`src/rtl/fp_pkg.sv`:
```
// Shared types and constants for the iterative floating-point multiplier.
package fp_pkg;

  localparam int E_WIDTH_DEF = 8;
  localparam int F_WIDTH_DEF = 23;

  // Canonical encodings at the default single-precision widths
  localparam logic [31:0] QNAN_32 = 32'h7FC0_0000;
  localparam logic [31:0] INF_32  = 32'h7F80_0000;

  typedef enum logic [1:0] {CLS_ZERO, CLS_NORM, CLS_INF, CLS_NAN} fp_class_e;

  typedef enum logic [1:0] {ST_IDLE, ST_MUL, ST_ROUND, ST_DONE} state_e;

  function automatic int fp_bias(input int e_width);
    return (1 << (e_width - 1)) - 1;
  endfunction

endpackage

```
`src/rtl/fp_mul_iter_if.sv`:
```
// Operand/result valid-ready handshake bundle for fp_mul_iter.
interface fp_mul_iter_if #(parameter int W = 32);
  logic         in_valid;
  logic         in_ready;
  logic [W-1:0] para1;
  logic [W-1:0] para2;
  logic         out_valid;
  logic         out_ready;
  logic [W-1:0] out;
  logic         overflow;
  logic         underflow;
  logic         invalid;

  modport master (
    output in_valid, para1, para2, out_ready,
    input  in_ready, out_valid, out, overflow, underflow, invalid
  );

  modport slave (
    input  in_valid, para1, para2, out_ready,
    output in_ready, out_valid, out, overflow, underflow, invalid
  );
endinterface

```
`src/rtl/fp_round_norm.sv`:
```
// Normalises the raw significand product, rounds to nearest-even and packs the
// result, saturating to signed inf / signed zero outside the normal range.
module fp_round_norm
  import fp_pkg::*;
#(
  parameter  int E_WIDTH = E_WIDTH_DEF,
  parameter  int F_WIDTH = F_WIDTH_DEF,
  localparam int N       = F_WIDTH + 1,
  localparam int W       = 1 + E_WIDTH + F_WIDTH,
  localparam int EXW     = E_WIDTH + 2
) (
  input  logic [2*N-1:0]        prod,
  input  logic signed [EXW-1:0] exp_sum,
  input  logic                  sign,
  output logic [W-1:0]          result,
  output logic                  overflow,
  output logic                  underflow
);

  localparam logic signed [EXW-1:0] E_ONE  = EXW'(1);
  localparam logic signed [EXW-1:0] E_ZERO = '0;
  localparam logic signed [EXW-1:0] E_MAX  = EXW'((1 << E_WIDTH) - 1);

  logic [N-1:0]          sig;
  logic                  guard;
  logic                  sticky;
  logic signed [EXW-1:0] e;
  logic [N:0]            rounded;
  logic [F_WIDTH-1:0]    frac;

  always_comb begin
    sig       = '0;
    guard     = 1'b0;
    sticky    = 1'b0;
    e         = exp_sum;
    rounded   = '0;
    frac      = '0;
    result    = '0;
    overflow  = 1'b0;
    underflow = 1'b0;

    // Product of two [1,2) significands lies in [1,4)
    if (prod[2*N-1]) begin
      sig    = prod[2*N-1 -: N];
      guard  = prod[N-1];
      sticky = |prod[N-2:0];
      e      = e + E_ONE;
    end else begin
      sig    = prod[2*N-2 -: N];
      guard  = prod[N-2];
      sticky = |prod[N-3:0];
    end

    rounded = {1'b0, sig} + {{N{1'b0}}, guard & (sticky | sig[0])};
    if (rounded[N]) begin
      frac = rounded[N-1:1];
      e    = e + E_ONE;
    end else begin
      frac = rounded[F_WIDTH-1:0];
    end

    overflow  = (e >= E_MAX);
    underflow = (e <= E_ZERO);

    if (overflow)
      result = {sign, {E_WIDTH{1'b1}}, {F_WIDTH{1'b0}}};
    else if (underflow)
      result = {sign, {(W-1){1'b0}}};
    else
      result = {sign, e[E_WIDTH-1:0], frac};
  end

endmodule

```
`src/rtl/fp_mul_iter.sv`:
```
// Sequential floating-point multiplier: radix-2 shift-add significand product,
// round-to-nearest-even, zero/inf/NaN bypass, valid/ready on both sides.
//
// state    | meaning
// ---------+-----------------------------------------------------------
// ST_IDLE  | waiting for an operand pair, in_ready high
// ST_MUL   | one multiplier bit per cycle, LSB first, cnt counts down
// ST_ROUND | normalise/round the product, register result and flags
// ST_DONE  | out_valid held until out_ready
module fp_mul_iter
  import fp_pkg::*;
#(
  parameter int E_WIDTH = E_WIDTH_DEF,
  parameter int F_WIDTH = F_WIDTH_DEF
) (
  input logic          clk,
  input logic          rst,
  fp_mul_iter_if.slave bus
);

  localparam int E_BIAS = fp_bias(E_WIDTH);
  localparam int W      = 1 + E_WIDTH + F_WIDTH;
  localparam int N      = F_WIDTH + 1;
  localparam int EXW    = E_WIDTH + 2;
  localparam int CW     = $clog2(N);

  localparam logic [W-1:0] QNAN = {1'b0, {E_WIDTH{1'b1}}, 1'b1, {(F_WIDTH-1){1'b0}}};

  state_e                state;
  logic [2*N-1:0]        mcand;
  logic [2*N-1:0]        prod;
  logic [N-1:0]          mplier;
  logic signed [EXW-1:0] exp_sum;
  logic                  sign_q;
  logic [CW-1:0]         cnt;
  logic [W-1:0]          result_q;
  logic                  out_valid_q;
  logic                  ovf_q;
  logic                  unf_q;
  logic                  inv_q;

  logic                  s1, s2, sign_nxt;
  logic [E_WIDTH-1:0]    e1, e2;
  logic [F_WIDTH-1:0]    f1, f2;
  fp_class_e             c1, c2;

  logic [W-1:0]          rn_result;
  logic                  rn_ovf;
  logic                  rn_unf;

  function automatic fp_class_e classify(input logic [E_WIDTH-1:0] e,
                                         input logic [F_WIDTH-1:0] f);
    if (e == '0)
      return CLS_ZERO;
    else if (e == '1)
      return (f == '0) ? CLS_INF : CLS_NAN;
    else
      return CLS_NORM;
  endfunction

  assign s1       = bus.para1[W-1];
  assign e1       = bus.para1[W-2 -: E_WIDTH];
  assign f1       = bus.para1[F_WIDTH-1:0];
  assign s2       = bus.para2[W-1];
  assign e2       = bus.para2[W-2 -: E_WIDTH];
  assign f2       = bus.para2[F_WIDTH-1:0];
  assign sign_nxt = s1 ^ s2;
  assign c1       = classify(e1, f1);
  assign c2       = classify(e2, f2);

  fp_round_norm #(.E_WIDTH(E_WIDTH), .F_WIDTH(F_WIDTH)) u_round_norm (
    .prod      (prod),
    .exp_sum   (exp_sum),
    .sign      (sign_q),
    .result    (rn_result),
    .overflow  (rn_ovf),
    .underflow (rn_unf)
  );

  always_ff @(posedge clk) begin
    if (rst) begin
      state       <= ST_IDLE;
      mcand       <= '0;
      prod        <= '0;
      mplier      <= '0;
      exp_sum     <= '0;
      sign_q      <= 1'b0;
      cnt         <= '0;
      result_q    <= '0;
      out_valid_q <= 1'b0;
      ovf_q       <= 1'b0;
      unf_q       <= 1'b0;
      inv_q       <= 1'b0;
    end else begin
      case (state)
        ST_IDLE: begin
          if (bus.in_valid) begin
            sign_q <= sign_nxt;
            ovf_q  <= 1'b0;
            unf_q  <= 1'b0;
            inv_q  <= 1'b0;
            // Bypass priority: NaN, inf*0, inf, zero
            if (c1 == CLS_NAN || c2 == CLS_NAN) begin
              result_q    <= QNAN;
              out_valid_q <= 1'b1;
              state       <= ST_DONE;
            end else if ((c1 == CLS_INF && c2 == CLS_ZERO) ||
                         (c1 == CLS_ZERO && c2 == CLS_INF)) begin
              result_q    <= QNAN;
              inv_q       <= 1'b1;
              out_valid_q <= 1'b1;
              state       <= ST_DONE;
            end else if (c1 == CLS_INF || c2 == CLS_INF) begin
              result_q    <= {sign_nxt, {E_WIDTH{1'b1}}, {F_WIDTH{1'b0}}};
              out_valid_q <= 1'b1;
              state       <= ST_DONE;
            end else if (c1 == CLS_ZERO || c2 == CLS_ZERO) begin
              result_q    <= {sign_nxt, {(W-1){1'b0}}};
              out_valid_q <= 1'b1;
              state       <= ST_DONE;
            end else begin
              mcand   <= {{N{1'b0}}, 1'b1, f1};
              mplier  <= {1'b1, f2};
              prod    <= '0;
              exp_sum <= EXW'({2'b00, e1}) + EXW'({2'b00, e2}) - EXW'(E_BIAS);
              cnt     <= CW'(N - 1);
              state   <= ST_MUL;
            end
          end
        end
        ST_MUL: begin
          if (mplier[0])
            prod <= prod + mcand;
          mcand  <= mcand << 1;
          mplier <= mplier >> 1;
          if (cnt == '0)
            state <= ST_ROUND;
          else
            cnt <= cnt - 1'b1;
        end
        ST_ROUND: begin
          result_q    <= rn_result;
          ovf_q       <= rn_ovf;
          unf_q       <= rn_unf;
          out_valid_q <= 1'b1;
          state       <= ST_DONE;
        end
        ST_DONE: begin
          if (bus.out_ready) begin
            out_valid_q <= 1'b0;
            state       <= ST_IDLE;
          end
        end
        default: state <= ST_IDLE;
      endcase
    end
  end

  assign bus.in_ready  = (state == ST_IDLE) & ~rst;
  assign bus.out_valid = out_valid_q;
  assign bus.out       = result_q;
  assign bus.overflow  = ovf_q;
  assign bus.underflow = unf_q;
  assign bus.invalid   = inv_q;

endmodule

```
`src/flat_wrapper.sv`:
```
// flat-port wrapper written by rule: the top's interface ports become plain ports
module fp_mul_iter_flat import fp_pkg::*;
#(
  parameter int E_WIDTH = E_WIDTH_DEF,
  parameter int F_WIDTH = F_WIDTH_DEF
)
  (clk, rst, bus_in_valid, bus_para1, bus_para2, bus_out_ready, bus_in_ready, bus_out_valid, bus_out, bus_overflow, bus_underflow, bus_invalid);
  fp_mul_iter_if #(.W(32)) bus_i ();
  input logic clk;
  input logic rst;
  input wire logic [$bits(bus_i.in_valid)-1:0] bus_in_valid;
  input wire logic [$bits(bus_i.para1)-1:0] bus_para1;
  input wire logic [$bits(bus_i.para2)-1:0] bus_para2;
  input wire logic [$bits(bus_i.out_ready)-1:0] bus_out_ready;
  output wire logic [$bits(bus_i.in_ready)-1:0] bus_in_ready;
  output wire logic [$bits(bus_i.out_valid)-1:0] bus_out_valid;
  output wire logic [$bits(bus_i.out)-1:0] bus_out;
  output wire logic [$bits(bus_i.overflow)-1:0] bus_overflow;
  output wire logic [$bits(bus_i.underflow)-1:0] bus_underflow;
  output wire logic [$bits(bus_i.invalid)-1:0] bus_invalid;
  assign bus_i.in_valid = bus_in_valid;
  assign bus_i.para1 = bus_para1;
  assign bus_i.para2 = bus_para2;
  assign bus_i.out_ready = bus_out_ready;
  assign bus_in_ready = bus_i.in_ready;
  assign bus_out_valid = bus_i.out_valid;
  assign bus_out = bus_i.out;
  assign bus_overflow = bus_i.overflow;
  assign bus_underflow = bus_i.underflow;
  assign bus_invalid = bus_i.invalid;
  fp_mul_iter #(.E_WIDTH(E_WIDTH), .F_WIDTH(F_WIDTH)) u_core (.clk(clk), .rst(rst), .bus(bus_i));
endmodule
```
`config.mk`:
```
export PLATFORM = ihp-sg13g2
export DESIGN_NAME = fp_mul_iter_flat
export DESIGN_NICKNAME = d
export VERILOG_FILES = /design/src/rtl/fp_pkg.sv /design/src/rtl/fp_mul_iter_if.sv /design/src/rtl/fp_round_norm.sv /design/src/rtl/fp_mul_iter.sv /design/src/flat_wrapper.sv
export SDC_FILE = /design/constraint.sdc
export NUM_CORES = 1
export LEC_CHECK = 0
export ABC_AREA = 1
export BUFFER_PORTS_ARGS = -buffer_cell sg13g2_buf_4
export CAP_MARGIN = 30
export CORE_UTILIZATION = 45
export CTS_CLUSTER_SIZE = 7
export DETAILED_ROUTE_END_ITERATION = 8
export PLACE_DENSITY = 0.68
export SLEW_MARGIN = 20
export SYNTH_ARGS = -nofsm -noshare
export SYNTH_HDL_FRONTEND = slang
export SYNTH_SLANG_ARGS = --single-unit
```
`constraint.sdc`:
```
create_clock -name clk -period 3.2 [get_ports clk]
set_input_delay 0.32 -clock clk [delete_from_list [all_inputs] [get_ports clk]]
set_output_delay 0.32 -clock clk [all_outputs]
set_load 0.02 [all_outputs]
```
# [After elaboration in Yosys (flattened, before gate mapping)]
# Index checks and enable logic that the tools add are counted.
# W data, S select, Z words.
[word_totals] input_bits=68 out_inout_bits=37 regBits=174 memories=0 mem_bits_rw=0 wordCells=143 latchBits=0 romBits=0
[classes] multipliers=0 muxes=66 n_bitwise=9 n_eq_ne=19 n_shift=0 div_mod_pow=0 reduce_logical=28 addsub=7 order_cmp=2
[op_table] op="$mux W48" count=11
[op_table] op="$pmux W48 S2" count=2
[op_table] op="$mux W32" count=5
[op_table] op="$mux W24" count=6
[op_table] op="$pmux W32 S2" count=1
[op_table] op="$mux W31" count=2
[op_table] op="$add A48 B48 Y48" count=1
[op_table] op="$pmux W24 S2" count=1
[op_table] op="$logic_not A23 Y1" count=2
[op_table] op="$mux W5" count=6
[op_table] op="$add A24 B1 Y25" count=1
[op_table] op="$mux W23" count=1
[op_table] op="$reduce_or A23 Y1" count=1
[op_table] op="$mux W2" count=11
[op_table] op="$reduce_or A22 Y1" count=1
[op_table] op="$add A10 B2 Y10 const B" count=2
[op_table] op="$mux W10" count=2
[op_table] op="$eq A8 B8 Y1 const B" count=2
[op_table] op="$logic_not A8 Y1" count=2
[op_table] op="$ne A2 B2 Y1 const B" count=7
[op_table] op="$reduce_and A7 Y1" count=2
[op_table] op="$mux W1" count=13
[op_table] op="$eq A2 B2 Y1 const B" count=6
[op_table] op="$reduce_and A6 Y1" count=2
[op_table] op="other kinds (25)" count=41

# [Longest topological paths before layout]
# Gate-level depths: netlist of run 1.
[depth] word_depth=12 mapped_depth=39 ltp_nobuf=39

# [Modules after synthesis]
# Synthesis of run 1 repeated with hierarchy kept, for this count alone.
[hier_totals] cells_unflattened=1609 area_unflattened_um2=21217.2
[by_module_without_submodules] mod="fp_mul_iter" instances=1 cells_each=1341 seq_area_each_um2=8524.1 area_per_inst_um2=18582.7
[by_module_without_submodules] mod="fp_round_norm" instances=1 cells_each=268 seq_area_each_um2=0.0 area_per_inst_um2=2634.5

# [Least setup slack after synthesis of run 1]
# OpenSTA, ideal clock, no wires.
[synth_path] path_type="flip-flop to flip-flop" startpoint="register u_core.prod[47]" endpoint="register u_core.result_q[17] (netlist: u_core.bus.out[17])" period_less_slack_ns=3.060 required_time_ns=3.073 n_path_buf=2 path_stages_with_launch=31 arrival_ns=2.934 setup_time_ns=0.127 slack_ns=0.140 path_cell_list="dfrbpq_1 buf_8 o21ai_1 nor3_1 nand4_1 nor3_2 a21oi_2 nand2_2 nor2_2 nand3_1 nor2_2 nand2b_2 nor2_2 nand3b_1 nor3_2 nand2_2 nor2_2 nand3_1 nor2b_2 nand4_1 nor3_2 nand3_1 nand3b_1 nand2_2 nand3_1 nand2_2 inv_2 nor2_2 buf_8 nand3_1 a21oi_2"
[synth_between] elab_chain_len=9 word_cells_on_any_way=15 classes_between="2 x add/sub; 2 x order compare; 9 x mux; 2 x bitwise"
[synth_lines] element="from (decl)" line="fp_mul_iter.sv:31" source="logic [2*N-1:0] prod;"
[synth_lines] element="from (signal assigned)" line="fp_mul_iter.sv:133" source="prod <= prod + mcand;"
[synth_lines] element="$mux W1 / $mux W24 (equally long branches)" line="fp_round_norm.sv:43" source="if (prod[2*N-1]) begin"
[synth_lines] element="$or A1 B1 Y1" line="fp_round_norm.sv:54" source="rounded = {1'b0, sig} + {{N{1'b0}}, guard & (sticky | sig[0])};"
[synth_lines] element="$and A1 B1 Y1" line="fp_round_norm.sv:54"
[synth_lines] element="$add A24 B1 Y25" line="fp_round_norm.sv:54"
[synth_lines] element="$mux W10" line="fp_round_norm.sv:55" source="if (rounded[N]) begin"
[synth_lines] element="$le A10 B1 Y1" line="fp_round_norm.sv:63" source="underflow = (e <= E_ZERO);"
[synth_lines] element="$mux W31" line="fp_round_norm.sv:67" source="else if (underflow)"
[synth_lines] element="$mux W31 (*)" line="fp_round_norm.sv:65" source="if (overflow)"
[synth_lines] element="$pmux W32 S2 (*)" line="fp_mul_iter.sv:95" source="case (state)"
[synth_lines] element="to (signal assigned)" line="fp_mul_iter.sv:114" source="result_q <= {sign_nxt, {E_WIDTH{1'b1}}, {F_WIDTH{1'b0}}};"
[synth_lines] element="to (signal assigned)" line="fp_mul_iter.sv:118" source="result_q <= {sign_nxt, {(W-1){1'b0}}};"
[synth_lines] element="to (signal assigned)" line="fp_mul_iter.sv:142" source="result_q <= rn_result;"
[synth_lines] element="to (decl)" line="fp_mul_iter.sv:36" source="logic [W-1:0] result_q;"
# Every way passes the cells marked *; elsewhere a longest branch is shown, timed or not.
# A chain may end at the register's enable or synchronous reset.

# [Final worst setup path of run 1]
[layout_path] startpoint="register u_core.prod[23]" endpoint="register u_core.result_q[30] (netlist: u_core.bus.out[30])"
[layout_between] elab_chain_len=9 word_cells_on_any_way=11 classes_between="1 x add/sub; 2 x order compare; 6 x mux; 2 x bitwise"
[layout_lines] element="$mux W24" line="fp_round_norm.sv:43"
[layout_lines] element="$or A1 B1 Y1" line="fp_round_norm.sv:54"
[layout_lines] element="$and A1 B1 Y1" line="fp_round_norm.sv:54"
[layout_lines] element="$add A24 B1 Y25 (*)" line="fp_round_norm.sv:54"
[layout_lines] element="$mux W10 (*)" line="fp_round_norm.sv:55"
[layout_lines] element="$le A10 B1 Y1" line="fp_round_norm.sv:63"
[layout_lines] element="$mux W31" line="fp_round_norm.sv:67"
[layout_lines] element="$mux W31 (*)" line="fp_round_norm.sv:65"
[layout_lines] element="$pmux W32 S2 (*)" line="fp_mul_iter.sv:95"
# Marked as above.

==> results of run 1 <==
-- final timing paths --
path | startpoint | end | slack [ps]
max | u_core.prod[23]$_SDFFE_PP0P_ | u_core.bus.out[30]$_SDFFE_PP0P_ | 40
max reg2reg | u_core.prod[23]$_SDFFE_PP0P_ | u_core.bus.out[30]$_SDFFE_PP0P_ | 40
min reg2reg | u_core.bus.out[0]$_SDFFE_PP0P_ | u_core.bus.out[0]$_SDFFE_PP0P_ | 300
min | rst | u_core.mcand[5]$_SDFFE_PP0P_ | 120
-- Yosys cell counts (2+ instances only) --
library cell  count  area, um2
inv_2             3       21.8
inv_1           178        969
buf_1            69        501
nor4_1           18        196
nand2_2           5       54.4
xor2_1           22        319
a21oi_1         228       2070
nor3_2            3       49.0
nor2b_1          44        399
xnor2_1          28        406
and3_1            3       38.1
nand3_1          68        617
buf_4             2       29.0
o21ai_1         131       1190
a21oi_2          14        203
a221oi_1         18        261
nor2_2            7       76.2
a22oi_1           3       32.5
or2_1             2       18.1
nand2b_1         52        472
buf_8             3       70.8
nor3_1           30        272
nand4_1          12        131
a21o_1            4       50.8
nand2_1         360       2610
and2_1           12        109
nand3b_1         11        140
dfrbpq_1        174       8520
nor2_1          170       1230
-- stage by stage --
step	power, mW	setup TNS (ps)	instance area, um2	utilization [%]
final	7.53	0	26600	58.2
after global routing	7.88	-6920	26600	58.2
after CTS	7.41	0	25900	56.6
after detailed placement	5.14	-1280	24100	52.7
after global placement	5.11	-125	24100	52.7
after floorplan	4.61	0	22400	-
-- state kept, by name, summed over array words and instances (netlist names) --
signal                cells
u_core.mcand             48
u_core.prod              48
u_core.bus.out           32
u_core.mplier            24
u_core.exp_sum           10
u_core.cnt                5
u_core.state              2
u_core.bus.invalid        1
u_core.bus.out_valid      1
u_core.bus.overflow       1
u_core.bus.underflow      1
u_core.sign_q             1
-- power groups by stage --
stage	Clock (mW)	Sequential, mW	Combinational (mW)
finish	2.25	3.59	1.69
CTS	2.27	3.59	1.55
detailed placement	0	3.61	1.53
floorplan	0	3.57	1.04
global placement	0	3.60	1.51
global route	2.38	3.62	1.89
-- per-layer routing --
layer	track usage, %	up-vias	wire length [um]
Metal2	22.5	5263	24100
Metal5	0	-	0
Metal4	0.192	0	1460
Metal1	-	6330	-
Metal3	15.5	236	20200
-- layout make-up --
cell class / count / area share, %
multi-input cells: 1248 / 42.4
flip-flops and latches: 174 / 32.1
repair buffers: 286 / 11.1
clock buffers: 49 / 5.65
tie cells: 174 / 4.75
inverters: 181 / 3.74
clock inverters: 14 / 0.286
-- critical path: cells and delay by family (launching register included) --
family          cells  cell delay, ps
flops               1             190
buf+inv             3             250
compound gates      3             280
xor+xnor            1             170
simple gates       23            2140
-- kinds of logic after synthesis --
family / after synthesis / synth area share [%]
AO/OA/AOI/OAI: 398 / 18.0
XOR/XNOR: 50 / 3.44
buffers and inverters: 256 / 7.58
flip-flops: 174 / 40.4
other: 1 / 0.0344
AND/OR/NAND/NOR: 800 / 30.6
-- repair_timing --
item                                    4_1_cts  5_1_grt
pin swaps                                     4       43
setup buffers                                26       50
resized for setup                             9       85
endpoints found under the setup margin       24       48
gates cloned                                  0        0
==> results.cfg, run 1 <==
[global_route]
track_usage_pct = 9.37
grt_max_degree = 17
grt_pass1_wl_mm = 71.9
first_global_vias = 11900
antenna_found_initial = 0
grt-ovfl-total = 0

[timing]
drv_fanout = 1
fmax_mhz = 316
drv_slew = 0
tightest_slew_ps = 332
setup_viol = 0
rsz0062_at_grt = true
skew_ps = 8.55
hold_violations = 0
fin_crit_ps = 3160
post-route-period-util_pct = 98.8
hold_ws_ps = 123
setup_slack_ps = 39.5
maxSlewHeadroom_pct = 86.8

[floorplanning]
die_h_um = 252
num_tap_cells = 0
rows = 56
dieArea_um2 = 63300
start_util_pct = 46.2
core-area_um2 = 45700
ios = 105
die-width_um = 252

[status]
violations = fanout limit
status = finished with violations

[placement]
port_buffers = 104
dpl.hpwl_mm = 35.6
gp_congestion = 0.550
pre_cts_slack_ps = -121
dp_cells = 1991

[worst_setup_path]
path_class = flip-flop to flip-flop
slowest_stage = dfrbpq_2
rr_worst_depth = 30
crit_arrival_ps = 3410
worstPathRequired_ps = 3450
startpoint_type = flip-flop
critPathMaxFanout = 6
cpPeakStageDelay_ps = 190
worstSetupEndpointType = flip-flop

[pwr]
power_frac_comb_pct = 22.5
peakVddDrop_uv = 5570
p_seq_share_pct = 47.7
p_per_area_nw_per_um2 = 283
power.switching_mw = 1.99
p_clk_share_pct = 29.9
p_sw_share_pct = 26.4
leakage_nw = 1320
p_int_mw = 5.54

[yosys]
yosysSeqAreaShare_pct = 40.4
ys_ff_latch = 174
ys_types = 34
syn-instance-count = 1679
ys_warn_count = 1
synth-main-ff-cell = dfrbpq_1
synth_area_um2 = 21100
syn_area_per_cell_um2 = 12.6

[layout]
fill_cells = 2607
fin_nets = 2182
fin_cells = 2126
multiInputGateArea_um2 = 11300
final_common_cell = nand2_1
diodes = 0
layout-drive-gt1-share_pct = 12.8
final-seq-area_um2 = 8530
synthToLayoutAreaGrowth_pct = 26.0
mostFrequentLayoutCells = 311 x nand2_1, 223 x a21oi_1, 191 x inv_1

[routing]
viasPerCell = 5.56
wl_per_cell_um = 21.5
routed_wl_mm = 45.8
dr_total_vias = 11800
dr.pass1.iters = 5
antenna_left = 0
drt_iter0_drc = 580
drcViolationCount = 0

[clocking]
clock_latency_ps = 370
numCtsBuffers = 49
holdBufCountCts = 0
h-tree-depth = 5
cts_tree = built
cts.sinks = 174
clock_path_buffers = 3
path_clk_slew_ps = 30
ctsRootBufferMaster = buf_8

[flow_run]
max_cap_violations = 0

[worst_hold_path]
hold_path_depth = 2
hp-class = input port to flip-flop
(Power assumes the default switching activity.)
==> run 2: changes to the inputs <==
--- a/config.mk
+++ b/config.mk
@@ -11,6 +11,7 @@
 export CORE_UTILIZATION = 45
 export CTS_CLUSTER_SIZE = 7
 export DETAILED_ROUTE_END_ITERATION = 8
+export HOLD_SLACK_MARGIN = 0.15
 export PLACE_DENSITY = 0.68
 export SLEW_MARGIN = 20
 export SYNTH_ARGS = -nofsm -noshare
==> run 2 against run 1 <==
  * The run still ends with fanout limit unresolved
  * Via count is 0.34% lower
  * Die area stayed put
  * Global-route usage hardly changed
  * Critical endpoint unchanged
  * Combinational power is essentially flat
  * Worst hold slack better by 62 ps
  * Sequential power about the same
  * Critical path depth did not move
  * Clock skew about the same
  * Wire length about the same
  * Flip-flop and latch count unchanged
==> results.cfg, run 2 (same netlist as run 1, synthesis figures left out) <==
[status]
status = finished with violations
violations = fanout limit

[worst_setup_path]
rr_worst_depth = 30
critPathLaunch = u_core.prod[23]$_SDFFE_PP0P_
path_class = flip-flop to flip-flop
crit_family = simple AND/OR/NAND/NOR gates
worstPathRequired_ps = 3450
timing.rr.end = u_core.bus.out[30]$_SDFFE_PP0P_
r2r_slack_ps = 40
cpPeakStageDelay_ps = 190
startpoint_type = flip-flop
critPathMaxFanout = 6
slowest_stage = dfrbpq_2
crit_arrival_ps = 3410
critPathBufInv = 3
worstSetupEndpointType = flip-flop
r2r_start = u_core.prod[23]$_SDFFE_PP0P_

[placement]
gp_congestion = 0.550
dpl.hpwl_mm = 35.6
port_buffers = 104
place_area_um2 = 24100

[timing]
drv_fanout = 1
fin_setup_tns_ps = 0
maxSlewHeadroom_pct = 86.4
setup_viol = 0
fin_crit_ps = 3160
skew_ps = 8.24
drv_slew = 0
tightest_slew_ps = 342
post-route-period-util_pct = 98.9
hold_violations = 0
rsz0062_at_grt = true
fmax_mhz = 316

[routing]
dr_total_vias = 11800
antenna_left = 0
drcViolationCount = 0
viasPerCell = 5.54
drt_iter0_drc = 603
routed_wl_mm = 45.7
wl_per_cell_um = 21.5
dr.pass1.iters = 5

[layout]
mostFrequentLayoutCells = 311 x nand2_1, 223 x a21oi_1, 191 x inv_1
layout-drive-gt1-share_pct = 12.8
design_area_um2 = 26600
fin_nets = 2184
fill_cells = 2604
synthToLayoutAreaGrowth_pct = 26.1
diodes = 0
final_common_cell = nand2_1

[clocking]
cts_tree = built
h-tree-depth = 5
cts.sinks = 174
path_clk_slew_ps = 30
ctsRootBufferMaster = buf_8
clock_latency_ps = 370
numCtsBuffers = 49
clock_path_buffers = 3

[worst_hold_path]
hold_end = u_core.mcand[14]$_SDFFE_PP0P_
hp-class = input port to flip-flop
hold_start = bus_para1[14]
hold_path_depth = 3

[pwr]
peakVddDrop_uv = 5550
p_per_area_nw_per_um2 = 283
leakage_nw = 1320

[floorplanning]
ios = 105
rows = 56
dieArea_um2 = 63300
start_util_pct = 46.2
core-area_um2 = 45700
num_tap_cells = 0
die_h_um = 252
die-width_um = 252

[global_route]
grt_max_degree = 17
grt_pass1_wl_mm = 71.9
grt-ovfl-total = 0
first_global_vias = 11900
antenna_found_initial = 0
track_usage_pct = 9.38

[flow_run]
max_cap_violations = 0
==> run 2: cell types whose count changed in the layout (fill, tap and decap cells not counted), sizes merged <==
cell,before,now
dlygate4sd3,0,2
==> run 2: layout make-up <==
class	count	area (um2)	area share [%]
inverters	181	996	3.74
clock inverters	14	76.2	0.286
flip-flops and latches	174	8530	32.0
tie cells	174	1260	4.74
repair buffers	288	2990	11.2
multi-input cells	1248	11300	42.3
clock buffers	49	1500	5.65
==> run 2: worst reg2reg max path: cells and delay by family, from the launching register on <==
kind            cells  stage delay [ps]
buf+inv             3              250
compound gates      3              280
simple gates       23             2170
xor+xnor            1              170
flops               1              190
==> run 2: power by group <==
group	internal, mW	total, mW	switching (mW)
logic	0.631	1.70	1.06
clock network	1.50	2.25	0.749
registers	3.42	3.59	0.171
total	5.54	7.53	1.98
==> run 2: worst max-delay path by stage <==
stage	to	cells past startpoint
5_1_grt	u_core.bus.out[29]$_SDFFE_PP0P_	30
6_report	u_core.bus.out[30]$_SDFFE_PP0P_	30
3_3_place_gp	u_core.prod[47]$_SDFFE_PP0P_	38
3_5_place_dp	u_core.bus.out[15]$_SDFFE_PP0P_	31
2_1_floorplan	u_core.bus.out[17]$_SDFFE_PP0P_	30
4_1_cts	u_core.prod[47]$_SDFFE_PP0P_	38
==> run 2: stage by stage <==
| step | instances | hold slack [ps] | total power [mW] | util (%) | setup WS (ps) |
|---|---|---|---|---|---|
| 2_1_floorplan | 1852 | 283 | 4.61 | - | 140 |
| 3_3_place_gp | 1991 | 295 | 5.11 | 52.7 | -96.0 |
| 3_5_place_dp | 1991 | 295 | 5.14 | 52.7 | -121 |
| 4_1_cts | 2082 | 155 | 7.42 | 56.7 | 19.6 |
| 5_1_grt | 2128 | 147 | 7.88 | 58.3 | -227 |
| 6_report | 2128 | 184 | 7.53 | 58.3 | 35.4 |
==> run 2: metal layers <==
| layer | track usage (%) | wire [um] | vias up |
|---|---|---|---|
| Metal5 | 0 | 0 | - |
| Metal4 | 0.192 | 1550 | 0 |
| Metal3 | 15.5 | 20200 | 236 |
| Metal2 | 22.5 | 24000 | 5219 |
| Metal1 | - | - | 6334 |
==> run 2: timing repair <==
item	CTS	global route
hold buffers	2	0
endpoints found under the hold margin	4	0
gates resized for setup	9	85
pin swaps	4	43
endpoints found under the setup margin	24	48
setup buffers	26	50
==> run 3: changes to the inputs <==
--- a/config.mk
+++ b/config.mk
@@ -8,9 +8,10 @@
 export ABC_AREA = 1
 export BUFFER_PORTS_ARGS = -buffer_cell sg13g2_buf_4
 export CAP_MARGIN = 30
+export CORE_MARGIN = 35
 export CORE_UTILIZATION = 45
-export CTS_CLUSTER_SIZE = 7
 export DETAILED_ROUTE_END_ITERATION = 8
+export GPL_TIMING_DRIVEN = 0
 export HOLD_SLACK_MARGIN = 0.15
 export PLACE_DENSITY = 0.68
 export SLEW_MARGIN = 20
==> run 3 against run 2 <==
  * The flow finishes with violations (fanout limit, setup timing)
  * Core utilization is 0.21 points higher
  * Worst hold slack worse by 8.8 ps
  * Power is 2.6% higher
  * Die area is 30% higher
  * Sequential power hardly changed
  * Clock skew is 1.7 ps lower
  * Critical path type unchanged
==> results.cfg, run 3 (same netlist as run 1, synthesis figures left out) <==
[worst_setup_path]
r2r_slack_ps = -330
cpPeakStageDelay_ps = 210
rr_worst_depth = 31
r2r_start = u_core.prod[47]$_SDFFE_PP0P_
crit_family = simple AND/OR/NAND/NOR gates
critPathMaxFanout = 8
timing.rr.end = u_core.bus.out[7]$_SDFFE_PP0P_
startpoint_type = flip-flop
path_class = flip-flop to flip-flop
critPathBufInv = 3
slowest_stage = dfrbpq_2
worstPathRequired_ps = 3440
crit_arrival_ps = 3770
crit_top_cell = nor2_2
worstSetupEndpointType = flip-flop

[routing]
maxUsedRoutingLayer = Metal4
wl_per_cell_um = 24.5
drcViolationCount = 0
routed_wl_mm = 52.5
dr_total_vias = 12200
wirelength_metal2_mm = 26.0
drt_iter0_drc = 583
wl_metal4_mm = 2.35
wl_metal3_mm = 24.1
dr.pass1.iters = 4
viasPerCell = 5.70
antenna_left = 0

[floorplanning]
rows = 56
ios = 105
core-area_um2 = 45800
start_util_pct = 46.1
die-width_um = 287
dieArea_um2 = 82200
die_h_um = 287
num_tap_cells = 0

[pwr]
leakage_nw = 1320
p_per_area_nw_per_um2 = 288
total_power_mw = 7.72
peakVddDrop_uv = 11500

[timing]
fmax_mhz = 283
drv_slew = 0
hold_violations = 0
setup_slack_ps = -331
fin_crit_ps = 3530
maxSlewHeadroom_pct = 82.0
post-route-period-util_pct = 110
drv_fanout = 1
setup_viol = 33
rsz0062_at_grt = true
hold_ws_ps = 176
tightest_slew_ps = 451
skew_ps = 6.50

[clocking]
cts.sinks = 174
clock_latency_ps = 380
cts_tree = built
clock_path_buffers = 3
numCtsBuffers = 49
ctsRootBufferMaster = buf_8
path_clk_slew_ps = 30
h-tree-depth = 5

[layout]
layout-drive-gt1-share_pct = 12.4
diodes = 0
final_common_cell = nand2_1
design_area_um2 = 26800
synthToLayoutAreaGrowth_pct = 26.8
fill_cells = 2612
fin_nets = 2201
mostFrequentLayoutCells = 309 x nand2_1, 226 x a21oi_1, 192 x inv_1

[placement]
gp_congestion = 0.526
dpl.hpwl_mm = 42.6
port_buffers = 104
pre_cts_slack_ps = -806
place_area_um2 = 24400

[global_route]
first_global_vias = 11800
grt_pass1_wl_mm = 78.2
antenna_found_initial = 0
track_usage_pct = 8.18
grt-ovfl-total = 0
grt_max_degree = 17

[worst_hold_path]
hold_start = bus_para1[8]
hp-class = input port to flip-flop
hold_end = u_core.mcand[8]$_SDFFE_PP0P_
hold_path_depth = 3

[status]
violations = fanout limit, setup timing
status = finished with violations

[flow_run]
max_cap_violations = 0
[run 3: changes by cell type in the layout (fill, tap and decap cells not counted), moves of 3 or more]
cell / previous run / this run
a21oi_1: 223 / 226
a21oi_2: 19 / 16
buf_1: 172 / 185
nor2_1: 163 / 170
nor2_2: 14 / 7
[run 3: metrics by stage]
step	utilization, %	std cells	TNS, ps
floorplan	-	1852	0
global placement	52.1	1956	-14720
detailed placement	53.2	2025	-20490
CTS	56.9	2101	-10850
global route	58.5	2145	-18440
finish	58.5	2145	-8670
[run 3: timing repair]
action / CTS / global route
endpoints found under the hold margin: 0 / 1
cloned: 0 / 0
setup buffers: 13 / 44
pin swaps: 9 / 35
resized for setup: 10 / 76
hold buffers: 0 / 1
endpoints found under the setup margin: 42 / 49
[run 3: how the worst max path moves through the flow]
| stage | from | endpoint | slack (ps) | cells past startpoint |
|---|---|---|---|---|
| after floorplan | u_core.prod[47]$_SDFFE_PP0P_ | u_core.bus.out[17]$_SDFFE_PP0P_ | 140 | 30 |
| after global placement | u_core.prod[47]$_SDFFE_PP0P_ | u_core.bus.out[7]$_SDFFE_PP0P_ | -540 | 29 |
| after detailed placement | u_core.prod[23]$_SDFFE_PP0P_ | u_core.bus.out[7]$_SDFFE_PP0P_ | -810 | 30 |
| after CTS | u_core.prod[47]$_SDFFE_PP0P_ | u_core.bus.out[7]$_SDFFE_PP0P_ | -440 | 32 |
| after global routing | u_core.prod[47]$_SDFFE_PP0P_ | u_core.bus.out[7]$_SDFFE_PP0P_ | -620 | 31 |
| final | u_core.prod[47]$_SDFFE_PP0P_ | u_core.bus.out[7]$_SDFFE_PP0P_ | -330 | 31 |
[run 3: per-layer routing]
metal | up-vias | global-route usage (%)
Metal1 | 6370 | -
Metal2 | 5496 | 19.5
Metal3 | 362 | 13.8
Metal4 | 0 | 0.0313
Metal5 | - | 0
[run 3: where the power goes]
group | internal (mW) | switching, mW
Combinational | 0.713 | 1.20
Sequential | 3.42 | 0.155
Clock | 1.50 | 0.744
[run 3: tightest hold or removal path: stages]
cell and delay, ps:
buf_4 60, a221oi_1 100, nor2_1 40
[run 3: area by class of cell]
cell class,instances,area [um2],share of cell area [%]
multi-input cells,1248,11200,41.9
flip-flops and latches,174,8540,31.9
repair buffers,231,2590,9.69
clock buffers,49,1500,5.61
tie cells,174,1260,4.71
inverters,181,994,3.71
plain buffers,74,608,2.27
clock inverters,14,76.2,0.284
